**src/rtl/phase_seq_pkg.sv**
```systemverilog
// Shared types and helpers for the phase sequencer: state encoding, default
// wait-timer sizing and phase-index to one-hot conversion.
package phase_seq_pkg;

    typedef enum logic [1:0] {
        IDLE   = 2'd0,
        RUN    = 2'd1,
        HALTED = 2'd2
    } seq_state_e;

    localparam int unsigned DEF_WAIT_W     = 4;
    localparam int unsigned DEF_WAIT_LIMIT = 15;
    localparam int unsigned MAX_PHASES     = 32;

    // Callers truncate the result to their own phase count.
    function automatic logic [MAX_PHASES-1:0] idx_to_onehot(input int unsigned idx);
        return MAX_PHASES'(1) << idx;
    endfunction

endpackage

```
**src/rtl/phase_sequencer_if.sv**
```systemverilog
// Control-unit <-> sequencer signal bundle. retire_cnt exists only when
// PHASE_SEQ_RETIRE_CNT_EN is defined.
interface phase_sequencer_if #(
    parameter int unsigned NUM_PHASES = 3,
    parameter int unsigned WAIT_W     = phase_seq_pkg::DEF_WAIT_W
);
    logic [NUM_PHASES-1:0] phase_ready;
    logic                  halt_req;
    logic                  go;
    logic                  step_mode;
    logic [NUM_PHASES-1:0] phase;
    logic                  phase_first;
    logic                  halted;
    logic                  timeout_err;
    logic [WAIT_W-1:0]     wait_cnt;
`ifdef PHASE_SEQ_RETIRE_CNT_EN
    logic [31:0]           retire_cnt;
`endif

    // Control unit side
    modport master (
        output phase_ready, halt_req, go, step_mode,
`ifdef PHASE_SEQ_RETIRE_CNT_EN
        input  retire_cnt,
`endif
        input  phase, phase_first, halted, timeout_err, wait_cnt
    );

    // Sequencer side
    modport slave (
        input  phase_ready, halt_req, go, step_mode,
`ifdef PHASE_SEQ_RETIRE_CNT_EN
        output retire_cnt,
`endif
        output phase, phase_first, halted, timeout_err, wait_cnt
    );

endinterface

```
**src/rtl/phase_wait_timer.sv**
```systemverilog
// Wait-state counter for the active phase: clears on phase change, saturates
// at all-ones and flags the last allowed wait cycle (WAIT_LIMIT=0 disables).
module phase_wait_timer #(
    parameter int unsigned WAIT_W     = phase_seq_pkg::DEF_WAIT_W,
    parameter int unsigned WAIT_LIMIT = phase_seq_pkg::DEF_WAIT_LIMIT
) (
    input  logic              clk,
    input  logic              reset,
    input  logic              en,
    input  logic              clear,
    input  logic              inc,
    output logic [WAIT_W-1:0] wait_cnt,
    output logic              limit_hit_c
);

    localparam logic [WAIT_W-1:0] LIMIT_M1 =
        (WAIT_LIMIT == 0) ? '0 : WAIT_W'(WAIT_LIMIT - 1);

    always_ff @(posedge clk or negedge reset) begin
        if (!reset) begin
            wait_cnt <= '0;
        end else if (en) begin
            if (clear) begin
                wait_cnt <= '0;
            end else if (inc && (wait_cnt != '1)) begin
                wait_cnt <= wait_cnt + WAIT_W'(1);
            end
        end
    end

    assign limit_hit_c = (WAIT_LIMIT != 0) && (wait_cnt == LIMIT_M1);

endmodule

```
**src/rtl/phase_sequencer.sv**
```systemverilog
// NUM_PHASES one-hot instruction-cycle sequencer with wait states, halt/step
// and wait timeout. Optional retire counter: PHASE_SEQ_RETIRE_CNT_EN.
module phase_sequencer
    import phase_seq_pkg::*;
#(
    parameter int unsigned NUM_PHASES = 3,
    parameter int unsigned WAIT_W     = DEF_WAIT_W,
    parameter int unsigned WAIT_LIMIT = DEF_WAIT_LIMIT
) (
    input  logic             clk,
    input  logic             reset,
    input  logic             en,
    phase_sequencer_if.slave bus
);

    localparam int unsigned      IDX_W    = $clog2(NUM_PHASES);
    localparam logic [IDX_W-1:0] LAST_IDX = IDX_W'(NUM_PHASES - 1);

    seq_state_e            state_q, state_d;
    logic [IDX_W-1:0]      idx_q, idx_d;
    logic [NUM_PHASES-1:0] phase_q, phase_d;
    logic                  first_q, first_d;
    logic                  halted_q, halted_d;
    logic                  terr_q, terr_d;
    logic                  clr_c, inc_c, limit_hit_c, ready_c;
    logic [WAIT_W-1:0]     wait_cnt;

    assign ready_c = bus.phase_ready[idx_q];

    phase_wait_timer #(
        .WAIT_W     (WAIT_W),
        .WAIT_LIMIT (WAIT_LIMIT)
    ) u_wait_timer (
        .clk         (clk),
        .reset       (reset),
        .en          (en),
        .clear       (clr_c),
        .inc         (inc_c),
        .wait_cnt    (wait_cnt),
        .limit_hit_c (limit_hit_c)
    );

    // Next-state and next-output decode
    always_comb begin
        state_d  = state_q;
        idx_d    = idx_q;
        first_d  = first_q;
        halted_d = halted_q;
        terr_d   = terr_q;
        clr_c    = 1'b0;
        inc_c    = 1'b0;
        case (state_q)
            IDLE: begin
                state_d = RUN;
                idx_d   = '0;
                first_d = 1'b1;
                clr_c   = 1'b1;
            end
            RUN: begin
                if (ready_c) begin
                    clr_c   = 1'b1;
                    first_d = 1'b1;
                    if (idx_q != LAST_IDX) begin
                        idx_d = idx_q + IDX_W'(1);
                    end else begin
                        idx_d = '0;
                        if (bus.halt_req || bus.step_mode) begin
                            state_d  = HALTED;
                            halted_d = 1'b1;
                            first_d  = 1'b0;
                        end
                    end
                end else if (limit_hit_c) begin
                    // Stuck phase: abort the instruction and lock out go
                    state_d  = HALTED;
                    halted_d = 1'b1;
                    terr_d   = 1'b1;
                    first_d  = 1'b0;
                    idx_d    = '0;
                    clr_c    = 1'b1;
                end else begin
                    first_d = 1'b0;
                    inc_c   = 1'b1;
                end
            end
            HALTED: begin
                first_d = 1'b0;
                if (bus.go && !terr_q) begin
                    state_d  = RUN;
                    idx_d    = '0;
                    first_d  = 1'b1;
                    halted_d = 1'b0;
                    clr_c    = 1'b1;
                end
            end
            default: begin
                state_d  = IDLE;
                idx_d    = '0;
                first_d  = 1'b0;
                halted_d = 1'b0;
            end
        endcase
        phase_d = (state_d == RUN) ? NUM_PHASES'(idx_to_onehot(32'(idx_d))) : '0;
    end

    always_ff @(posedge clk or negedge reset) begin
        if (!reset) begin
            state_q  <= IDLE;
            idx_q    <= '0;
            phase_q  <= '0;
            first_q  <= 1'b0;
            halted_q <= 1'b0;
            terr_q   <= 1'b0;
        end else if (en) begin
            state_q  <= state_d;
            idx_q    <= idx_d;
            phase_q  <= phase_d;
            first_q  <= first_d;
            halted_q <= halted_d;
            terr_q   <= terr_d;
        end
    end

    assign bus.phase       = phase_q;
    assign bus.phase_first = first_q;
    assign bus.halted      = halted_q;
    assign bus.timeout_err = terr_q;
    assign bus.wait_cnt    = wait_cnt;

`ifdef PHASE_SEQ_RETIRE_CNT_EN
    logic        boundary_c;
    logic [31:0] retire_q;

    // Only a completed last phase retires; timeout exits never do
    assign boundary_c = (state_q == RUN) && ready_c && (idx_q == LAST_IDX);

    always_ff @(posedge clk or negedge reset) begin
        if (!reset) begin
            retire_q <= '0;
        end else if (en && boundary_c) begin
            retire_q <= retire_q + 32'd1;
        end
    end

    assign bus.retire_cnt = retire_q;
`endif

endmodule

```
**src/flat_wrapper.sv**
```systemverilog
// flat-port wrapper written by rule: the top's interface ports become plain ports
module phase_sequencer_flat import phase_seq_pkg::*;
#(
    parameter int unsigned NUM_PHASES = 3,
    parameter int unsigned WAIT_W     = DEF_WAIT_W,
    parameter int unsigned WAIT_LIMIT = DEF_WAIT_LIMIT
)
  (clk, reset, en, bus_phase_ready, bus_halt_req, bus_go, bus_step_mode, bus_phase, bus_phase_first, bus_halted, bus_timeout_err, bus_wait_cnt);
  phase_sequencer_if #(.NUM_PHASES(NUM_PHASES), .WAIT_W(WAIT_W)) bus_i ();
  input  logic clk;
  input  logic reset;
  input  logic en;
  input wire logic [$bits(bus_i.phase_ready)-1:0] bus_phase_ready;
  input wire logic [$bits(bus_i.halt_req)-1:0] bus_halt_req;
  input wire logic [$bits(bus_i.go)-1:0] bus_go;
  input wire logic [$bits(bus_i.step_mode)-1:0] bus_step_mode;
  output wire logic [$bits(bus_i.phase)-1:0] bus_phase;
  output wire logic [$bits(bus_i.phase_first)-1:0] bus_phase_first;
  output wire logic [$bits(bus_i.halted)-1:0] bus_halted;
  output wire logic [$bits(bus_i.timeout_err)-1:0] bus_timeout_err;
  output wire logic [$bits(bus_i.wait_cnt)-1:0] bus_wait_cnt;
  assign bus_i.phase_ready = bus_phase_ready;
  assign bus_i.halt_req = bus_halt_req;
  assign bus_i.go = bus_go;
  assign bus_i.step_mode = bus_step_mode;
  assign bus_phase = bus_i.phase;
  assign bus_phase_first = bus_i.phase_first;
  assign bus_halted = bus_i.halted;
  assign bus_timeout_err = bus_i.timeout_err;
  assign bus_wait_cnt = bus_i.wait_cnt;
  phase_sequencer #(.NUM_PHASES(NUM_PHASES), .WAIT_W(WAIT_W), .WAIT_LIMIT(WAIT_LIMIT)) u_core (.clk(clk), .reset(reset), .en(en), .bus(bus_i));
endmodule
```
**config.mk**
```make
export PLATFORM = ihp-sg13g2
export DESIGN_NAME = phase_sequencer_flat
export DESIGN_NICKNAME = d
export VERILOG_FILES = /design/src/rtl/phase_seq_pkg.sv /design/src/rtl/phase_sequencer_if.sv /design/src/rtl/phase_wait_timer.sv /design/src/rtl/phase_sequencer.sv /design/src/flat_wrapper.sv
export SDC_FILE = /design/constraint.sdc
export NUM_CORES = 1
export LEC_CHECK = 0
export ABC_CLOCK_PERIOD_IN_PS = 1550
export BUFFER_PORTS_ARGS = -buffer_cell sg13g2_buf_2
export CAP_MARGIN = 10
export CELL_PAD_IN_SITES_DETAIL_PLACEMENT = 0
export CELL_PAD_IN_SITES_GLOBAL_PLACEMENT = 1
export CORE_AREA = 20 20 83 86
export DETAILED_ROUTE_END_ITERATION = 12
export DIE_AREA = 0 0 103 106
export PLACE_DENSITY_LB_ADDON = 0.1
export SLEW_MARGIN = 25
export SYNTH_ARGS = -nofsm -noshare
export SYNTH_HDL_FRONTEND = slang
export SYNTH_SLANG_ARGS = --single-unit
```
**constraint.sdc**
```tcl
create_clock -name clk -period 1.55 [get_ports clk]
set_input_delay 0.31 -clock clk [delete_from_list [all_inputs] [get_ports clk]]
set_output_delay 0.31 -clock clk [all_outputs]
set_load 0.1 [all_outputs]
```
==> results by group, run 1 <==
Logic synthesis
  • Seq/Total Area, Yosys: 44.7%
  • Yosys top cell by area: dfrbpq_1
  • Largest family of logic cells by synthesized area: simple AND/OR/NAND/NOR gates
  • Top post-synthesis cells by area: dfrbpq_1 (45%), a21oi_1 (8.3%), o21ai_1 (5.3%)
  • Yosys reg bits: 14
  • Top cell type's share of synthesized area: 44.7%
  • Xor and xnor area share after synthesis: 0%
  • Simple-gate portion of the synthesized area: 29.2%
  • Top post-synthesis cells by count: a21oi_1 (14), dfrbpq_1 (14), nand2_1 (10), nor2_1 (10), o21ai_1 (9)
  • Synth warn: 1
  • Mux cell area share after synthesis: 6.04%
  • Cell count after synthesis: 102
  • Mapped cell area: 1530 um^2
  • Netlist cell types: 23
  • Avg Synthesized Cell Area: 15.0 um^2
  • Net count after synthesis: 111
  • Dominant synthesized flop cell: dfrbpq_1
  • Compound-Gate Fraction of Synth Area: 15.5%

Pwr
  • Net switching power: 0.682 mW
  • PwrDens: 926 nW/um^2
  • VDD IR max: 6820 uV
  • Power share of the combinational group: 46.4%
  • Pint: 0.906 mW
  • Flop pwr share: 46.5%
  • Pleak: 131 nW
  • Clk pwr share: 7.1%
  • Sw frac: 42.9%

Worst setup path
  • CP dominant cell by count: nor3_2
  • Critical path buffers and inverters: 0
  • R2r endpoint: u_core.u_wait_timer.wait_cnt[2]
  • Crit. Startpoint: u_core.idx_q[1]
  • RR Startpoint: u_core.idx_q[1]
  • Worst setup SP type: flip-flop
  • Critical path capture point type: flip-flop
  • Worst reg2reg setup slack: 280 ps
  • Critical Path End: u_core.u_wait_timer.wait_cnt[2]
  • R2R depth: 5
  • Worst path slowest cell: dfrbpq_1
  • WP depth: 5
  • Crit-path max cell delay: 300 ps
  • Critical path class: reg -> reg
  • Worst Path Max Fanout: 8
  • WP data required: 1620 ps
  • Critical path data arrival time: 1340 ps
  • Critical-path cell list: mux2_1 > mux2_2 > nor3_2 > and4_1 > nor3_2
  • Kind of cell adding the most delay to the critical path: simple AND/OR/NAND/NOR gates

Timing
  • Max-fanout violation count: 0
  • Normalized max-slew margin: 90.6%
  • Tcrit/Tclk final: 81.7%
  • Slew @ Worst Pin: 237 ps
  • Setup_tns: 0 ps
  • Clock Skew: 0.276 ps
  • Hold_ws: 312 ps
  • RSZ-0062 raised after global routing: false
  • Final Critical Period: 1270 ps
  • Setup Viol. Count Final: 0
  • Final Hold Fails: 0
  • Fin. max-slew vios: 0
  • FMAX: 790 MHz

Layout
  • Final Non-Filler Cells: 124
  • Layout cell share with drive strength beyond 1: 22.6%
  • Fill cell count: 253
  • Final #Nets: 135
  • N_diodes: 0
  • Core Util, Final: 45.4%
  • Area growth, synth to finish: 11.8%

Clocking
  • Postcts setup bufs: 0
  • Clock latency on the worst-skew pair: 170 ps
  • Cts hold-fix bufs: 0
  • Clock Path Buffers: 2
  • CTS resizes: 0
  • H-tree Lvls: 1
  • CTS tree: done
  • Num CTS Buffers: 3
  • Total clock sinks: 14
  • Worst-path clk slew: 80 ps
  • Root buf cell: buf_2

Route
  • Wirelength, routed: 2920 um
  • DR WL/cell: 23.5 um
  • Iteration-0 DRC count of the detailed router: 35
  • Via count: 759
  • Routed Antenna Nets: 0
  • Drt via density: 6.12
  • 1st-pass router iterations: 3
  • DRC Markers: 0

Global route
  • Global Route Usage Sum: 3.81%
  • Initial antenna violation count: 0
  • First-pass GRT wire length: 4610 um
  • Total grt overflow: 0
  • Vias in the first global route: 809
  • Largest net degree at the start of global routing: 9

Min path
  • Worst Min Path Start: u_core.bus.phase[1]
  • Worst min-delay path class: reg -> reg

Die
  • Site Rows: 16
  • IO Count: 19
  • Tap cells: 0
  • Initial cell density of the core: 40.6%
  • Die area: 10900 um^2
  • Die Wd: 103 um
  • Core area: 3770 um^2
  • Die H: 106 um

Placement
  • Buffers on Ports: 18
  • Post-Place Cells: 121
  • Final GP Congestion: 0.491
  • DP HPWL: 2350 um

Run status
  • Outcome: complete, no violations

Flow run
  • Max-cap violations: 0
[power groups by stage]
stage | clock (mW) | combinational, mW | sequential, mW
finish | 0.113 | 0.737 | 0.739
floorplan | 0 | 0.314 | 1.02
global route | 0.127 | 0.796 | 0.754
global placement | 0 | 0.745 | 0.753
detailed placement | 0 | 0.744 | 0.752
CTS | 0.117 | 0.747 | 0.740
[worst reg2reg max path, stage by stage, from the launching register on]
cell and delay, ps:
dfrbpq_1 300, mux2_1 220, mux2_2 200, nor3_2 190
and4_1 220, nor3_2 40
[placed cells by master (no fill, tap or decap), drive strengths merged]
cell type	n
a21oi	14
a221oi	2
and2	1
and3	1
and4	1
buf	24
dfrbpq	14
inv	7
mux2	5
nand2	10
nand2b	3
nand3	5
nand4	2
nor2	11
nor2b	5
nor3	8
o21ai	9
or2	2
[routing by layer]
layer	global-route usage (%)	vias up	share of wire, %	wire length, um
Metal5	0	-	0	0
Metal4	0	0	0.38	11
Metal3	6.85	2	50	1470
Metal2	8.64	347	49	1440
Metal1	-	410	-	-
[registers in the layout, indices dropped and copies added (netlist names)]
register                      count
u_core.bus.halted                 1
u_core.bus.phase                  3
u_core.bus.phase_first            1
u_core.bus.timeout_err            1
u_core.idx_q                      2
u_core.state_q                    2
u_core.u_wait_timer.wait_cnt      4
[logic make-up after synthesis]
| logic type | after synthesis |
|---|---|
| buffers and inverters | 9 |
| AND/OR/NAND/NOR | 49 |
| multiplexers | 5 |
| AO/OA/AOI/OAI | 25 |
| flip-flops | 14 |
[per-stage QoR]
| stage | cell area, um^2 | total power, mW | setup WS (ps) |
|---|---|---|---|
| 2_1_floorplan | 1530 | 1.33 | 155 |
| 3_3_place_gp | 1690 | 1.50 | 279 |
| 3_5_place_dp | 1690 | 1.50 | 222 |
| 4_1_cts | 1710 | 1.60 | 287 |
| 5_1_grt | 1710 | 1.68 | 172 |
| 6_report | 1710 | 1.59 | 284 |
[layout make-up]
class | instances | area (um^2) | share of cell area [%]
multi-input combinational | 79 | 778 | 45.4
sequential | 14 | 686 | 40.0
timing repair buffer | 21 | 185 | 10.8
inverter | 7 | 38.1 | 2.22
clock buffer | 3 | 27.2 | 1.59
[worst min path at each step]
stage | endpoint | slack, ps | depth (start not counted)
global route | u_core.bus.halted | 340 | 2
detailed placement | u_core.bus.phase[1] | 290 | 2
floorplan | u_core.bus.halted | 310 | 1
global placement | u_core.bus.phase[1] | 290 | 2
finish | u_core.bus.phase[1] | 310 | 2
CTS | u_core.bus.phase[1] | 310 | 2
No activity file was read; power rests on OpenSTA's default activity.
==> run 2: changes to the inputs <==
Settings changed: ABC_CLOCK_PERIOD_IN_PS 1550 to 1200.
Clock period 1.55 ns to 1.2 ns, I/O delays scaled along.
==> results by group, run 2 (synthesis results as in run 1) <==
Layout
  • Final #Nets: 150
  • Fill cell count: 234
  • Storage element area: 699 um^2
  • Multi-input combinational cell area: 807 um^2
  • Most frequent cells in the layout: buf_2 (23), buf_1 (17), a21oi_1 (13)
  • Layout cell share with drive strength beyond 1: 30.0%
  • Reg with most FFs: u_core.u_wait_timer.wait_cnt
  • N_diodes: 0
  • Largest register FFs: 4
  • Design area: 1880 um^2
  • Area growth, synth to finish: 22.4%
  • Commonest non-fill, non-tap cell in the layout: buf_2

Global route
  • Metal2 Usage GRT: 10.7%
  • Initial antenna violation count: 0
  • Global Route Usage Sum: 4.19%
  • GRT busiest layer: Metal2
  • Largest net degree at the start of global routing: 9
  • First-pass GRT wire length: 4950 um
  • Metal3 Track Usage GR: 6.62%
  • Vias in the first global route: 820
  • GRT Metal4 Usage: 0.0920%
  • Total grt overflow: 0

Die
  • Die Wd: 103 um
  • Die H: 106 um
  • Site Rows: 16
  • Tap cells: 0
  • Core area: 3770 um^2
  • Initial cell density of the core: 40.6%
  • IO Count: 19
  • Die area: 10900 um^2

Timing
  • Final Hold Fails: 0
  • Setup_tns: 0 ps
  • Hold_ws: 311 ps
  • Normalized max-slew margin: 91.3%
  • Setup Viol. Count Final: 0
  • Tcrit/Tclk final: 93.9%
  • Slew @ Worst Pin: 217 ps
  • Max-fanout violation count: 0
  • FMAX: 888 MHz
  • Setup WS post-layout: 73.4 ps
  • Fin. max-slew vios: 0
  • Clock Skew: 8.97 ps
  • Final Critical Period: 1130 ps

Placement
  • Place WS: 13.2 ps
  • DP HPWL: 2480 um
  • Placed cell area: 1780 um^2
  • Buffers on Ports: 18
  • Final GP Congestion: 0.496

Min path
  • Worst min-delay path class: in -> async

Worst setup path
  • RR Startpoint: u_core.u_wait_timer.wait_cnt[1]
  • Critical path capture point type: flip-flop
  • Critical-path cell list: nand3_1 > nand2b_2 > nand4_1 > and3_1 > nand2b_1 > o21ai_1
  • Worst path slowest cell: dfrbpq_2
  • Crit. Startpoint: u_core.u_wait_timer.wait_cnt[1]
  • Worst setup SP type: flip-flop
  • Worst Path Max Fanout: 7
  • Critical path buffers and inverters: 0
  • WP data required: 1250 ps
  • Crit-path max cell delay: 240 ps
  • Critical path class: reg -> reg
  • Critical path data arrival time: 1170 ps
  • Kind of cell adding the most delay to the critical path: simple AND/OR/NAND/NOR gates

Clocking
  • Clock latency on the worst-skew pair: 180 ps
  • H-tree Lvls: 1
  • Clock Path Buffers: 2
  • Num CTS Buffers: 3
  • Total clock sinks: 14
  • Root buf cell: buf_2
  • CTS tree: done
  • Worst-path clk slew: 90 ps
  • Cts hold-fix bufs: 0

Route
  • Iteration-0 DRC count of the detailed router: 57
  • DR WL/cell: 22.4 um
  • Drt via density: 5.91
  • Routed Antenna Nets: 0
  • 1st-pass router iterations: 4
  • Via count: 827
  • Wirelength, routed: 3140 um
  • DRC Markers: 0

Pwr
  • Total Power: 2.20 mW
  • VDD IR max: 5860 uV
  • PwrDens: 1170 nW/um^2
  • Pleak: 126 nW

Flow run
  • Max-cap violations: 0

Run status
  • Outcome: complete, no violations
==> run 2: cell types whose count changed in the layout (fill, tap and decap cells not counted), sizes merged <==
cell  delta
buf     +16
==> run 2: final timing paths <==
path / slack, ps / endpoint / depth (start not counted)
worst max-delay path: 70 / u_core.bus.phase[1] / 6
worst min-delay path: 310 / u_core.bus.halted / 1
worst max register to register: 70 / u_core.bus.phase[1] / 6
worst min register to register: 310 / u_core.bus.phase[1] / 2
max in group asynchronous: 690 / u_core.u_wait_timer.wait_cnt[2] / 2
min in group clk: 310 / u_core.bus.phase[1] / 2
==> run 2: power by group <==
part | internal (mW) | switching [mW]
combinational | 0.340 | 0.756
sequential | 0.854 | 0.0865
clock | 0.0599 | 0.0984
total | 1.25 | 0.941
==> run 2: timing repair <==
| action | CTS | global route |
|---|---|---|
| resized for setup | 0 | 7 |
| hold endpoints to repair | 0 | 0 |
| endpoints found under the setup margin | 0 | 6 |
| setup buffers | 0 | 4 |
==> run 2: per-layer routing <==
layer / up-vias / routed length [um]
Metal1: 444 / -
Metal2: 363 / 1650
Metal3: 20 / 1390
Metal4: 0 / 99
Metal5: - / 0
==> run 2: through the flow <==
step	cells	utilization (%)
3_5_place_dp	132	47.1
6_report	140	49.7
4_1_cts	136	48.0
3_3_place_gp	132	47.1
2_1_floorplan	102	-
5_1_grt	140	49.7
==> run 2: worst reg2reg max path, stage delays in order, from the launching register on <==
cell	delay [ps]
dfrbpq_2	240
nand3_1	160
nand2b_2	180
nand4_1	80
and3_1	160
nand2b_1	80
o21ai_1	100
==> run 2: cell type report <==
type	count	area share, %
clock buffers	4	1.84
repair buffers	36	15.9
flip-flops and latches	14	37.2
inverters	7	2.03
multi-input cells	79	43.0
==> run 3: changes to the inputs <==
Settings changed: GPL_TIMING_DRIVEN from default to 0.
==> results by group, run 3 (synthesis results as in run 1) <==
Layout
  • Largest register FFs: 4
  • Storage element area: 702 um^2
  • Fill cell count: 232
  • Final #Nets: 149
  • Core Util, Final: 50.0%
  • Commonest non-fill, non-tap cell in the layout: buf_2
  • Layout cell share with drive strength beyond 1: 29.5%
  • Design area: 1890 um^2
  • Most frequent cells in the layout: buf_2 (20), buf_1 (17), a21oi_1 (13)
  • Multi-input combinational cell area: 793 um^2
  • N_diodes: 0
  • Reg with most FFs: u_core.u_wait_timer.wait_cnt
  • Area growth, synth to finish: 23.0%

Pwr
  • Total Power: 2.21 mW
  • PwrDens: 1170 nW/um^2
  • VDD IR max: 6190 uV
  • Pleak: 126 nW

Worst setup path
  • WP data required: 1270 ps
  • Critical path capture point type: flip-flop
  • Worst reg2reg setup slack: 40 ps
  • R2r endpoint: u_core.bus.phase[0]
  • Critical path class: reg -> reg
  • R2R depth: 6
  • RR Startpoint: u_core.idx_q[1]
  • Critical path data arrival time: 1240 ps
  • Worst Path Max Fanout: 6
  • Worst setup SP type: flip-flop

Timing
  • Setup WS post-layout: 35.2 ps
  • Final Critical Period: 1160 ps
  • Tcrit/Tclk final: 97.1%
  • Max-fanout violation count: 0
  • FMAX: 859 MHz
  • Setup Viol. Count Final: 0
  • Fin. max-slew vios: 0
  • Final Hold Fails: 0
  • Hold_ws: 254 ps
  • Normalized max-slew margin: 89.6%
  • RSZ-0062 raised after global routing: true
  • Clock Skew: 2.85 ps
  • Slew @ Worst Pin: 260 ps

Route
  • DRC Markers: 0
  • Wirelength, routed: 3220 um
  • Drt via density: 5.97
  • Iteration-0 DRC count of the detailed router: 34
  • DR WL/cell: 23.2 um
  • Via count: 830
  • Routed Antenna Nets: 0
  • 1st-pass router iterations: 4

Global route
  • Largest net degree at the start of global routing: 9
  • Global Route Usage Sum: 4.19%
  • First-pass GRT wire length: 4940 um
  • Vias in the first global route: 812
  • Total grt overflow: 0
  • Initial antenna violation count: 0

Placement
  • Place WS: -79.9 ps
  • Final GP Congestion: 0.493
  • DP HPWL: 2350 um
  • Buffers on Ports: 17
  • Placed cell area: 1720 um^2

Die
  • Die H: 106 um
  • Core area: 3770 um^2
  • Die Wd: 103 um
  • Initial cell density of the core: 40.6%
  • IO Count: 19
  • Site Rows: 16
  • Tap cells: 0
  • Die area: 10900 um^2

Clocking
  • Num CTS Buffers: 3
  • H-tree Lvls: 1
  • Total clock sinks: 14
  • CTS tree: done
  • Clock latency on the worst-skew pair: 180 ps
  • Cts hold-fix bufs: 0
  • Clock Path Buffers: 2
  • Worst-path clk slew: 90 ps
  • Root buf cell: buf_2

Run status
  • Outcome: complete, no violations

Min path
  • WHS Endpoint: u_core.bus.phase[1]
  • Worst min-delay path class: in -> reg
  • Worst Min Path Start: en
  • Hold Crit Depth: 3

Flow run
  • Max-cap violations: 0
## run 3: changes by cell type in the layout (fill, tap and decap cells not counted)
cell,previous run,this run
dfrbpq_2,7,9
dfrbpq_1,7,5
buf_2,23,20
buf_8,0,2
nor3_1,4,6
nor3_2,4,2
## run 3: per-stage QoR
stage                     TNS (ps)  instances
final                            0        139
after global routing         -44.4        139
after CTS                        0        129
after detailed placement      -198        122
after global placement        -183        119
after floorplan                  0        102
## run 3: metal layers
metal	track usage (%)	up-vias	wire length, um	part of all wire (%)
Metal5	0	-	0	0
Metal4	0	0	55	1.7
Metal3	6.78	17	1450	45
Metal2	10.5	375	1720	53
Metal1	-	438	-	-
## run 3: critical path: stages (launching register included)
cell	delay, ps
dfrbpq_2	240
mux2_1	180
mux2_2	190
nor2_2	100
nor2_2	70
nor3_1	150
mux2_1	130
## run 3: where the power goes
group | internal, mW | switching, mW
combinational | 0.345 | 0.729
clock | 0.0600 | 0.105
sequential | 0.859 | 0.109
## run 3: cell type report
type	instances	share of cell area, %
Sequential cell	14	37.2
Inverter	7	2.02
Timing Repair Buffer	33	15.2
Buffer	2	1.64
Clock buffer	4	1.83
Multi-Input combinational cell	79	42.1
## run 3: timing repair
action	in CTS	in global routing
endpoints found under the setup margin	6	7
pin swaps	0	4
resized for setup	2	5
setup buffers	3	10
## run 3: how the worst max path moves through the flow
stage | end | depth (start not counted) | slack [ps] | start
6_report | u_core.bus.phase[0] | 6 | 40 | u_core.idx_q[1]
5_1_grt | u_core.bus.phase[0] | 6 | -30 | u_core.u_wait_timer.wait_cnt[1]
4_1_cts | u_core.u_wait_timer.wait_cnt[2] | 5 | 7 | u_core.state_q[0]
3_5_place_dp | u_core.bus.phase[0] | 7 | -80 | bus_go
3_3_place_gp | u_core.bus.phase[0] | 7 | -70 | bus_go
2_1_floorplan | u_core.bus.phase[0] | 6 | 10 | u_core.u_wait_timer.wait_cnt[1]
